[src/rtl/proc_control.sv]
// proc_control: multi-cycle control sequencer for a 16-bit, 8-register datapath.
// When run is sampled high in IDLE, the instruction is latched into IR. The
// sequencer then steps through T1..T3 and drives the operand multiplexer and
// the load controls for the register file, A, G and the ALU.
//
// Ports:
//   clock, reset    rising-edge clock; synchronous active-high reset
//   run             start request, sampled only in IDLE
//   instr           instruction word {opcode[15:12], rx[11:9], ry[8:6], imm[5:0]}
//   regNumSelect    register index driven onto the bus multiplexer
//   Rselect         multiplexer selects G (ALU result)
//   Iselect         multiplexer selects signExt
//   signExt         IR immediate field, sign-extended to DATA_WIDTH
//   reg_load        one-hot write enable for r0..r7
//   a_load, g_load  load operand register A / result register G
//   alu_sub         1 = A - bus, 0 = A + bus
//   done, illegal   pulse in the last T-state; illegal marks an undefined opcode
//   busy            high whenever the sequencer is not in IDLE
//   instr_count     completed-instruction counter (wraps)
module proc_control #(
  parameter int DATA_WIDTH = 16,
  parameter int IMM_WIDTH  = 6
) (
  input  logic                  clock,
  input  logic                  reset,
  input  logic                  run,
  input  logic [15:0]           instr,
  output logic [2:0]            regNumSelect,
  output logic                  Rselect,
  output logic                  Iselect,
  output logic [DATA_WIDTH-1:0] signExt,
  output logic [7:0]            reg_load,
  output logic                  a_load,
  output logic                  g_load,
  output logic                  alu_sub,
  output logic                  done,
  output logic                  illegal,
  output logic                  busy,
  output logic [15:0]           instr_count
);

  typedef enum logic [1:0] {
    IDLE = 2'd0,
    T1   = 2'd1,
    T2   = 2'd2,
    T3   = 2'd3
  } state_t;

  localparam logic [3:0] OP_MV   = 4'b0000;
  localparam logic [3:0] OP_MVI  = 4'b0001;
  localparam logic [3:0] OP_ADD  = 4'b0010;
  localparam logic [3:0] OP_SUB  = 4'b0011;
  localparam logic [3:0] OP_ADDI = 4'b0100;

  state_t                  state_reg, state_next;
  logic [DATA_WIDTH-1:0]   ir_reg;
  logic [15:0]             count_reg;

  logic [3:0] opcode;
  logic [2:0] rx;
  logic [2:0] ry;
  logic       rx_we;   // write the bus value into register rx this cycle

  assign opcode = ir_reg[15:12];
  assign rx     = ir_reg[11:9];
  assign ry     = ir_reg[8:6];

  // State, instruction register and completion counter.
  always_ff @(posedge clock) begin
    if (reset) begin
      state_reg <= IDLE;
      ir_reg    <= '0;
      count_reg <= '0;
    end else begin
      state_reg <= state_next;
      if (state_reg == IDLE && run) begin
        ir_reg <= instr;
      end
      if (done) begin
        count_reg <= count_reg + 16'd1;
      end
    end
  end

  // Next-state and control decode; everything is idle unless a state asserts it.
  always_comb begin
    state_next   = state_reg;
    regNumSelect = 3'd0;
    Rselect      = 1'b0;
    Iselect      = 1'b0;
    rx_we        = 1'b0;
    a_load       = 1'b0;
    g_load       = 1'b0;
    alu_sub      = 1'b0;
    done         = 1'b0;
    illegal      = 1'b0;

    unique case (state_reg)
      IDLE: begin
        if (run) begin
          state_next = T1;
        end
      end

      T1: begin
        unique case (opcode)
          OP_MV: begin
            regNumSelect = ry;
            rx_we        = 1'b1;
            done         = 1'b1;
            state_next   = IDLE;
          end
          OP_MVI: begin
            Iselect    = 1'b1;
            rx_we      = 1'b1;
            done       = 1'b1;
            state_next = IDLE;
          end
          OP_ADD, OP_SUB, OP_ADDI: begin
            // A captures the old rx, so rx == ry yields 2*rx.
            regNumSelect = rx;
            a_load       = 1'b1;
            state_next   = T2;
          end
          default: begin
            done       = 1'b1;
            illegal    = 1'b1;
            state_next = IDLE;
          end
        endcase
      end

      T2: begin
        g_load     = 1'b1;
        state_next = T3;
        if (opcode == OP_ADDI) begin
          Iselect = 1'b1;
        end else begin
          regNumSelect = ry;
          alu_sub      = (opcode == OP_SUB);
        end
      end

      T3: begin
        Rselect    = 1'b1;
        rx_we      = 1'b1;
        done       = 1'b1;
        state_next = IDLE;
      end

      default: begin
        state_next = IDLE;
      end
    endcase
  end

  // One-hot decode of rx into the register-file write enables.
  for (genvar gi = 0; gi < 8; gi++) begin : g_reg_load
    assign reg_load[gi] = rx_we && (rx == 3'(gi));
  end

  assign signExt     = {{(DATA_WIDTH-IMM_WIDTH){ir_reg[IMM_WIDTH-1]}}, ir_reg[IMM_WIDTH-1:0]};
  assign busy        = (state_reg != IDLE);
  assign instr_count = count_reg;

endmodule

[config.mk]
export PLATFORM = asap7
export DESIGN_NAME = proc_control
export DESIGN_NICKNAME = d
export VERILOG_FILES = /design/src/rtl/proc_control.sv
export SDC_FILE = /design/constraint.sdc
export NUM_CORES = 1
export LEC_CHECK = 0
export BUFFER_PORTS_ARGS = -buffer_cell BUFx2_ASAP7_75t_R
export CAP_MARGIN = 20
export CORE_ASPECT_RATIO = 0.8
export CORE_MARGIN = 0.75
export CORE_UTILIZATION = 38
export CORNER = TC
export CTS_BUF_LIST = BUFx8_ASAP7_75t_R
export DETAILED_ROUTE_END_ITERATION = 8
export PLACE_DENSITY = 0.68
export SYNTH_ARGS = -nofsm -noshare
export SYNTH_HDL_FRONTEND = slang
export SYNTH_SLANG_ARGS = --single-unit
export TNS_END_PERCENT = 1
[constraint.sdc]
# times in ps, capacitances in fF
create_clock -name clock -period 588 [get_ports clock]
set_input_delay 88.2 -clock clock [delete_from_list [all_inputs] [get_ports clock]]
set_output_delay 88.2 -clock clock [all_outputs]
set_load 1 [all_outputs]
==> results of run 1 <==
cell families after synthesis:
logic type	share of synthesized area, %
compound gates	15.79
xor+xnor	2.482
buf+inv	14.44
flops	38.35
simple gates	28.93
final cells by class:
cell class                      count  area [um^2]  share of cell area [%]
Timing Repair Buffer               69        5.030                   16.01
Clock buffer                        6        1.050                   3.341
Sequential cell                    34        9.914                   31.55
Tap cell                           54        1.575                   5.012
Inverter                           36        1.575                   5.012
Clock inverter                      1      0.07290                  0.2320
Multi-Input combinational cell    121        12.20                   38.84
routing by layer:
| layer | GRT usage, % | vias up |
|---|---|---|
| M7 | 0 | - |
| M6 | 0 | 0 |
| M5 | 3.510 | 0 |
| M4 | 2.909 | 47 |
| M3 | 10.34 | 109 |
| M2 | 13.84 | 979 |
| M1 | - | 798 |
cell usage in the layout (no fill, tap or decap), types with 3 or more instances in the layout:
cell	count
AND3x1	21
DFFHQNx1	34
BUFx8	6
AND2x2	8
NAND2x1	27
INVx1	36
OA211x2	19
BUFx2	69
NOR2x1	3
XNOR2x2	4
OAI21x1	5
OR2x2	3
OA21x2	3
OR3x1	10
OAI22x1	3
OR4x1	4
worst max path at each step:
stage	end	depth (start not counted)
after global placement	done	5
after CTS	done	5
after global routing	done	5
final	done	5
after floorplan	instr_count[15]	6
after detailed placement	done	5
critical path: cells and delay by family (launching register included):
kind / cells / cell delay, ps
buf+inv: 3 / 90
compound gates: 1 / 30
simple gates: 1 / 46
flops: 1 / 79
power by group through the flow:
stage / registers, uW / clock network, uW / logic (uW)
global placement: 81.9 / 0 / 29.3
detailed placement: 81.9 / 0 / 29.5
CTS: 80.0 / 59.9 / 29.6
global route: 80.3 / 62.1 / 31.2
floorplan: 79.4 / 0 / 27.5
finish: 79.9 / 59.0 / 29.3
per-stage QoR:
step / std cells / cell area (um^2) / setup slack, ps
2_1_floorplan: 220 / 25.85 / 294.7
3_3_place_gp: 314 / 30.30 / 262.9
3_5_place_dp: 314 / 30.30 / 257.4
4_1_cts: 321 / 31.42 / 205.0
5_1_grt: 321 / 31.42 / 190.2
6_report: 321 / 31.42 / 205.0
==> qor.yml, run 1 <==
timing:
  finalHoldViolCount: 0
  fin_hold_ws_ps: 52.13
  slew_viol_final: 0
  period_minus_slack_ps: 383.0
  post-route-period-util_pct: 65.14
  fin_setup_tns_ps: 0
  rsz0062_at_grt: "false"
  slew_headroom_pct: 35.79
  worst_pin_slew_ps: 205.5
  skew_ps: 1.902
  fmax_mhz: 2611
  setup_viol: 0
power:
  clkPwrFrac_pct: 35.1
  power_density_mw_per_mm2: 5352
  intPower_uw: 124.7
  power.share.switching_pct: 25.83
  switchingPower_uw: 43.44
  p_leak_uw: 0.02894
  ir_drop_mv: 1.032
  power_frac_seq_pct: 47.5
  p_total_uw: 168.2
  combPwrFrac_pct: 17.4
logic_synthesis:
  synth_nets: 239
  syn_area_per_cell_um2: 0.1175
  synth_flop_cell: "DFFHQNx1"
  syn_inst: 220
  synthArstFlopShare_pct: 0
  synth_area_leaders: "DFFHQNx1, NAND2x1, OA211x2"
  syn_area_um2: 25.85
  seq_area_frac_synth_pct: 38.35
  synth_common_cells: "INVx1, DFFHQNx1, NAND2x1"
  synth_warnings: 1
  yosysMostFrequentCell: "INVx1"
  synth.distinct_cells: 25
  synth_largest_area_cell: "DFFHQNx1"
  yosysTopAreaCellShare_pct: 38.35
  ys_seq_elements: 34
clock_network:
  clk_pin_slew_worst_paths_ps: 15
  clkLatencyLatePin_ps: 46
  clock_sinks: 34
  cts_resized: 0
  ctsHtreeMaxLevel: 2
  clockBufferDepth: 2
  hold_buffers: 0
  cts_buffers: 5
  cts_setup_buffers: 0
  root_buffer: "BUFx8"
  cts_tree: "built"
setup_path:
  r2r_start: "instr_count[2]"
  r2r_cells: 6
  r2r_slack_ps: 280
  crit_path_start_kind: "flop"
  reg2reg_to: "instr_count[15]"
  critPathMaxFanout: 14
  arrival_ps: 295
  cpMaxStageDelayCell: "DFFHQNx1"
  path_class: "flop to primary output"
  crit_start: "ir_reg[14]"
  slowest_delay_ps: 79
  path_cells: "INVx1, OA31x2, NAND2x1, INVx1, BUFx2"
  critPathCaptureType: "primary output"
  cp.required_ps: 500
  cpMostUsedCell: "INVx1"
route:
  route.vias.total: 1933
  wl_m2_um: 190
  route.m3.wl_um: 196
  vias_per_cell: 6.022
  drc_errors: 0
  ant_nets: 0
  top_layer: "M5"
  drtIter0Drc: 39
  drt_first_pass_iters: 2
  wirelength_um: 465
  routed-wl-m4_um: 41
  drt-wirelength-per-cell_um: 1.449
min_path:
  hold_path_depth: 2
  min-delay-path-class: "input port to flop"
  worstHoldEndpoint: "instr_count[13]"
  min_from: "reset"
die:
  die_area_um2: 95.17
  top_level_ports: 70
  die_h_um: 8.877
  fp-row-count: 27
  die_w_um: 10.72
  initial_core_util_pct: 38.63
  coreArea_um2: 66.92
run_status:
  outcome: "complete, no violations"
finish:
  layout-drive-gt1-share_pct: 43.82
  antenna_cells: 0
  fin_util_pct: 46.95
  area_growth_pct: 21.55
  nNetsFinal: 286
  n_fill_cell: 345
place:
  hpwl_um: 349.9
  portBuffers: 69
  gp_congestion: 0.5788
run:
  drv_cap: 0
global_routing:
  overflow: 0
  grt_max_degree: 34
  grt_pass1_wl_um: 748
  grt_pass1_vias: 1815
  grt_use_total_pct: 6.170
Power figures use the tool's default switching activity.
==> inputs of run 2 (changes only) <==
--- a/config.mk
+++ b/config.mk
@@ -13,7 +13,7 @@
 export CORNER = TC
 export CTS_BUF_LIST = BUFx8_ASAP7_75t_R
 export DETAILED_ROUTE_END_ITERATION = 8
-export PLACE_DENSITY = 0.68
+export PLACE_DENSITY = 0.7
 export SYNTH_ARGS = -nofsm -noshare
 export SYNTH_HDL_FRONTEND = slang
 export SYNTH_SLANG_ARGS = --single-unit
==> constraint.sdc (replaced) <==
# times in ps, capacitances in fF
create_clock -name clock -period 330 [get_ports clock]
set_input_delay 49.5 -clock clock [delete_from_list [all_inputs] [get_ports clock]]
set_output_delay 49.5 -clock clock [all_outputs]
set_load 1 [all_outputs]
==> qor.yml, run 2 (same netlist as run 1, synthesis figures left out) <==
run_status:
  outcome: "complete, no violations"
power:
  combPwrFrac_pct: 18.4  # +1.0 points
  power.share.switching_pct: 26.39  # +0.56 points
  power_density_mw_per_mm2: 9511  # +78%
  switchingPower_uw: 80.80  # +86%
  ir_drop_mv: 2.590  # +150%
  clkPwrFrac_pct: 35.5  # +0.4 points
  power_frac_seq_pct: 46.1  # -1.4 points
  intPower_uw: 225.4  # +81%
  p_leak_uw: 0.03021  # +4.4%
setup_path:
  r2r_slack_ps: 35  # -245 ps
  cp.required_ps: 281  # -219 ps
  path_class: "flop to primary output"
  r2r_cells: 6  # unchanged
  arrival_ps: 271  # -23 ps
  r2r_start: "instr_count[3]"
  crit_path_start_kind: "flop"
  critPathCaptureType: "primary output"
  reg2reg_to: "instr_count[15]"
  critPathMaxFanout: 7  # -7
timing:
  post-route-period-util_pct: 97.27
  slew_viol_final: 0  # unchanged
  layout_setup_ws_ps: 9.013  # -196.0 ps
  fin_setup_tns_ps: 0  # unchanged
  period_minus_slack_ps: 321.0
  worst_pin_slew_ps: 139.7  # -65.77 ps
  finalHoldViolCount: 0  # unchanged
  slew_headroom_pct: 56.35  # +21 points
  fmax_mhz: 3115
  setup_viol: 0  # unchanged
  skew_ps: 2.253  # +0.3510 ps
finish:
  final_cell_mix: "BUFx2, INVx1, DFFHQNx1"
  post-route-cell-area_um2: 32.19  # +2.5%
  fin_util_pct: 48.10  # +1.2 points
  nNetsFinal: 293  # +2.4%
  antenna_cells: 0  # unchanged
  layout-drive-gt1-share_pct: 46.55  # +2.7 points
  multi_input_area_um2: 12.28  # +0.60%
  n_fill_cell: 378  # +9.6%
  area_growth_pct: 24.54
  seq_area_um2: 9.929  # +0.15%
  final_common_cell: "BUFx2"
route:
  drtIter0Drc: 46  # +18%
  ant_nets: 0  # unchanged
  wirelength_um: 462  # -0.65%
  drt-wirelength-per-cell_um: 1.404  # -3.1%
  drc_errors: 0  # unchanged
  route.vias.total: 1904  # -1.5%
  drt_first_pass_iters: 4  # +2
  vias_per_cell: 5.787  # -3.9%
run:
  drv_cap: 0  # unchanged
place:
  dpl_worst_slack_ps: 31.69  # -225.7 ps
  placed_cell_area_um2: 30.65  # +1.2%
  hpwl_um: 354.3  # +1.3%
  gp_congestion: 0.5501  # -5.0%
  portBuffers: 69  # unchanged
global_routing:
  grt_max_degree: 33  # -2.9%
  overflow: 0  # unchanged
  grt_pass1_vias: 1860  # +2.5%
  grt_pass1_wl_um: 744  # -0.53%
  grt_use_total_pct: 6.076  # -0.094 points
clock_network:
  clkLatencyLatePin_ps: 47  # about the same
  clockBufferDepth: 2  # unchanged
  cts_buffers: 5  # unchanged
  ctsHtreeMaxLevel: 2  # unchanged
  root_buffer: "BUFx8"
  clock_sinks: 34  # unchanged
  cts_tree: "built"
  clk_pin_slew_worst_paths_ps: 15  # about the same
  hold_buffers: 0  # unchanged
die:
  fp-row-count: 27  # unchanged
  coreArea_um2: 66.92  # unchanged
  top_level_ports: 70  # unchanged
  die_h_um: 8.877  # unchanged
  initial_core_util_pct: 38.63  # unchanged
  die_w_um: 10.72  # unchanged
  die_area_um2: 95.17  # unchanged
min_path:
  worstHoldEndpoint: "instr_count[13]"
  min-delay-path-class: "input port to flop"
  min_from: "reset"
  hold_path_depth: 2  # unchanged
[run 2: cell types whose count changed in the layout (fill, tap and decap cells not counted)]
| cell | previous run | this run |
|---|---|---|
| OR4x1 | 4 | 3 |
| BUFx3 | 0 | 7 |
| DFFHQNx2 | 0 | 1 |
| INVx4 | 0 | 1 |
| NAND2x2 | 0 | 1 |
| INVx2 | 0 | 1 |
| OR4x2 | 1 | 2 |
| NAND2x1 | 27 | 26 |
| INVx3 | 1 | 0 |
| DFFHQNx1 | 34 | 33 |
[run 2: power by group through the flow]
| stage | Combinational, uW | Clock [uW] | Sequential [uW] |
|---|---|---|---|
| 6_report | 56.4 | 109 | 141 |
| 5_1_grt | 59.8 | 114 | 142 |
| 4_1_cts | 55.2 | 110 | 141 |
| 3_5_place_dp | 54.7 | 0 | 145 |
| 3_3_place_gp | 54.3 | 0 | 145 |
| 2_1_floorplan | 48.9 | 0 | 141 |
[run 2: worst max-delay path: stages (launching register included)]
cell and delay [ps]:
DFFHQNx2 76, INVx1 22, NAND2x1 11, OA21x2 17, OR4x2 56, OAI22x1 17, BUFx2 23
[run 2: routing by layer]
metal | up-vias | global-route usage, % | routed length (um)
M7 | - | 0 | 0
M6 | 0 | 0 | 0
M5 | 0 | 2.780 | 29
M4 | 45 | 3.387 | 46
M3 | 120 | 10.41 | 197
M2 | 926 | 13.47 | 189
M1 | 813 | - | -
[run 2: worst max path at each step]
| stage | start | end | cells after the start |
|---|---|---|---|
| after CTS | ir_reg[13] | regNumSelect[2] | 6 |
| after global routing | ir_reg[13] | regNumSelect[2] | 6 |
| after global placement | instr_count[3] | instr_count[15] | 6 |
| final | ir_reg[13] | regNumSelect[1] | 6 |
| after floorplan | instr_count[2] | instr_count[15] | 6 |
| after detailed placement | instr_count[3] | instr_count[15] | 6 |
[run 2: metrics by stage]
stage                     power, uW  hold slack, ps  cells
after floorplan               190.4           46.64    220
after global placement        199.2           64.82    318
after detailed placement      199.6           65.00    318
after CTS                     306.9           12.88    326
after global routing          315.6           12.86    329
final                         306.2           13.98    329
[run 2: area by class of cell]
class	instances	share of cell area, %
Clock inverter	2	0.4529
Multi-Input combinational cell	121	38.13
Timing Repair Buffer	76	17.53
Tap cell	54	4.891
Inverter	36	4.891
Clock buffer	6	3.261
Sequential cell	34	30.84
[run 2: what timing repair did]
action | 4_1_cts | 5_1_grt
pin swaps | 0 | 0
setup endpoints to repair | 1 | 4
gates resized for setup | 1 | 2
setup buffers | 0 | 3
==> inputs of run 3 (changes only) <==
--- a/config.mk
+++ b/config.mk
@@ -5,6 +5,7 @@
 export SDC_FILE = /design/constraint.sdc
 export NUM_CORES = 1
 export LEC_CHECK = 0
+export ABC_AREA = 1
 export BUFFER_PORTS_ARGS = -buffer_cell BUFx2_ASAP7_75t_R
 export CAP_MARGIN = 20
 export CORE_ASPECT_RATIO = 0.8
@@ -13,7 +14,7 @@
 export CORNER = TC
 export CTS_BUF_LIST = BUFx8_ASAP7_75t_R
 export DETAILED_ROUTE_END_ITERATION = 8
-export PLACE_DENSITY = 0.7
+export PLACE_DENSITY = 0.69
 export SYNTH_ARGS = -nofsm -noshare
 export SYNTH_HDL_FRONTEND = slang
 export SYNTH_SLANG_ARGS = --single-unit
==> qor.yml, run 3 <==
route:
  drc_errors: 0  # unchanged
  routed-wl-m4_um: 48  # +4.3%
  wirelength_um: 538  # +16%
  ant_nets: 0  # unchanged
  drtIter0Drc: 51  # +11%
  drt-wirelength-per-cell_um: 1.408  # +0.29%
  route.vias.total: 2172  # +14%
  route.m3.wl_um: 222  # +13%
  wl_m2_um: 233  # +23%
  vias_per_cell: 5.686  # -1.8%
  drt_first_pass_iters: 4  # unchanged
setup_path:
  r2r_cells: 8  # +2
  crit_path_start_kind: "flop"
  path_class: "flop to primary output"
  critPathCaptureType: "primary output"
  crit_start: "state_reg[0]"
  cp.required_ps: 281  # about the same
  critPathMaxFanout: 6  # -1
  arrival_ps: 264  # -7 ps
  r2r_slack_ps: 64  # +29 ps
  r2r_start: "ir_reg[14]"
global_routing:
  grt_pass1_wl_um: 864  # +16%
  grt_pass1_vias: 1997  # +7.4%
  grt_max_degree: 33  # unchanged
  grt_use_total_pct: 6.016  # -0.060 points
  overflow: 0  # unchanged
logic_synthesis:
  synth_nets: 290  # +21%
  synth_flop_cell: "DFFHQNx1"
  synth_common_cells: "INVx1, NOR2x1, DFFHQNx1"
  yosysTopAreaCellShare_pct: 31.85  # -6.5 points
  syn_inst: 271  # +23%
  yosysMostFrequentCell: "INVx1"
  synth_area_leaders: "DFFHQNx1, NOR2x1, NAND2x1"
  ys_seq_elements: 34  # unchanged
  synth_largest_area_cell: "DFFHQNx1"
  seq_area_frac_synth_pct: 31.85  # -6.5 points
  synthArstFlopShare_pct: 0  # unchanged
  syn_area_per_cell_um2: 0.1149  # -2.2%
  syn_area_um2: 31.13  # +20%
  synth_warnings: 1  # unchanged
  synth.distinct_cells: 26  # +4.0%
finish:
  layout-drive-gt1-share_pct: 41.36  # -5.2 points
  antenna_cells: 0  # unchanged
  final_common_cell: "BUFx2"
  final_cell_mix: "BUFx2, INVx1, NOR2x1"
  nNetsFinal: 342  # +17%
  area_growth_pct: 19.35
timing:
  slew_headroom_pct: 70.09  # +14 points
  period_minus_slack_ps: 313.5  # -7.463 ps
  post-route-period-util_pct: 95.01  # -2.3 points
  setup_viol: 0  # unchanged
  fin_setup_tns_ps: 0  # unchanged
  rsz0062_at_grt: "false"
  finalHoldViolCount: 0  # unchanged
  fin_hold_ws_ps: 27.24  # +13.26 ps
  slew_viol_final: 0  # unchanged
  worst_pin_slew_ps: 95.70  # -43.99 ps
  fmax_mhz: 3190  # +2.4%
  skew_ps: 1.719  # -0.5338 ps
clock_network:
  clkLatencyLatePin_ps: 47  # about the same
  cts_tree: "built"
  clockBufferDepth: 2  # unchanged
  cts_buffers: 5  # unchanged
  clk_pin_slew_worst_paths_ps: 15  # about the same
  hold_buffers: 0  # unchanged
  ctsHtreeMaxLevel: 2  # unchanged
  clock_sinks: 34  # unchanged
  root_buffer: "BUFx8"
min_path:
  min_from: "reset"
  min-delay-path-class: "input port to flop"
  hold_path_depth: 2  # unchanged
run:
  drv_cap: 0  # unchanged
die:
  initial_core_util_pct: 39.37  # +0.74 points
  die_h_um: 9.595  # +8.1%
  die_area_um2: 111.5  # +17%
  fp-row-count: 29  # +7.4%
  top_level_ports: 70  # unchanged
  coreArea_um2: 79.07  # +18%
  die_w_um: 11.62  # +8.4%
power:
  ir_drop_mv: 2.666  # +2.9%
  p_leak_uw: 0.03424  # +13%
  power_density_mw_per_mm2: 8692  # -8.6%
place:
  gp_congestion: 0.5552  # +0.93%
  portBuffers: 69  # unchanged
  hpwl_um: 418.5  # +18%
run_status:
  outcome: "complete, no violations"
-- run 3: cell types whose count changed after synthesis, sizes merged, moves of 4 or more --
cell,previous run,this run
AND3,22,17
AO21,1,11
AOI21,2,11
INV,36,52
NAND2,27,31
NOR2,3,40
OA211,19,13
OR3,11,0
OR4,5,0
XNOR2,4,0
-- run 3: logic make-up (layout without fill, tap and decap cells) --
kind of cell	count (synthesis)	after routing	share of synthesized area, %
AND/OR/NAND/NOR	104	104	32.83
AO/OA/AOI/OAI	51	51	17.89
XOR/XNOR	3	3	1.546
flip-flops	34	34	31.85
buffers and inverters	79	132	15.88
-- run 3: worst paths after layout --
kind                                   endpoint
worst max-delay path                reg_load[4]
worst min-delay path            instr_count[15]
worst max register to register   instr_count[7]
worst min register to register  instr_count[10]
-- run 3: per-layer routing --
| layer | global-route usage (%) | part of all wire, % |
|---|---|---|
| M3 | 10.19 | 41 |
| M5 | 2.718 | 6.1 |
| M4 | 3.196 | 8.9 |
| M6 | 0 | 0 |
| M2 | 13.65 | 43 |
| M7 | 0 | 0 |
-- run 3: area by class of cell --
class	instances	area (um^2)
sequential	34	9.944
clock buffer	8	1.400
fill	402	41.92
inverter	52	2.493
multi-input combinational	158	16.27
tap	58	1.691
timing repair buffer	72	5.351
-- run 3: stage by stage --
stage	cells	setup WS, ps	total power [uW]	util, %	instance area (um^2)
after floorplan	271	87.80	194.5	-	31.13
after global placement	373	59.08	200.5	44.99	35.58
after detailed placement	373	54.56	201.2	44.99	35.58
after CTS	381	2.032	324.1	46.76	36.97
after global routing	382	4.472	331.8	46.99	37.15
final	382	16.48	322.9	46.99	37.15
-- run 3: timing repair --
item / CTS / global route
endpoints found under the hold margin: 0 / 0
endpoints found under the setup margin: 0 / 4
setup buffers: 0 / 1
gates resized for setup: 0 / 2
-- run 3: power by group --
part | switching, uW | leakage (uW) | internal, uW
combinational | 33.6 | 0.0247 | 27.2
clock | 43.3 | 0.00191 | 81.7
sequential | 5.64 | 0.00767 | 131
total | 82.5 | 0.0342 | 240
-- run 3: worst max-delay path, cell delays in order (launching register included) --
cell	delay (ps)
DFFHQNx2	79
INVx5	20
AND3x1	29
NOR2x1	17
NOR2x1	23
AND3x1	29
BUFx2	20
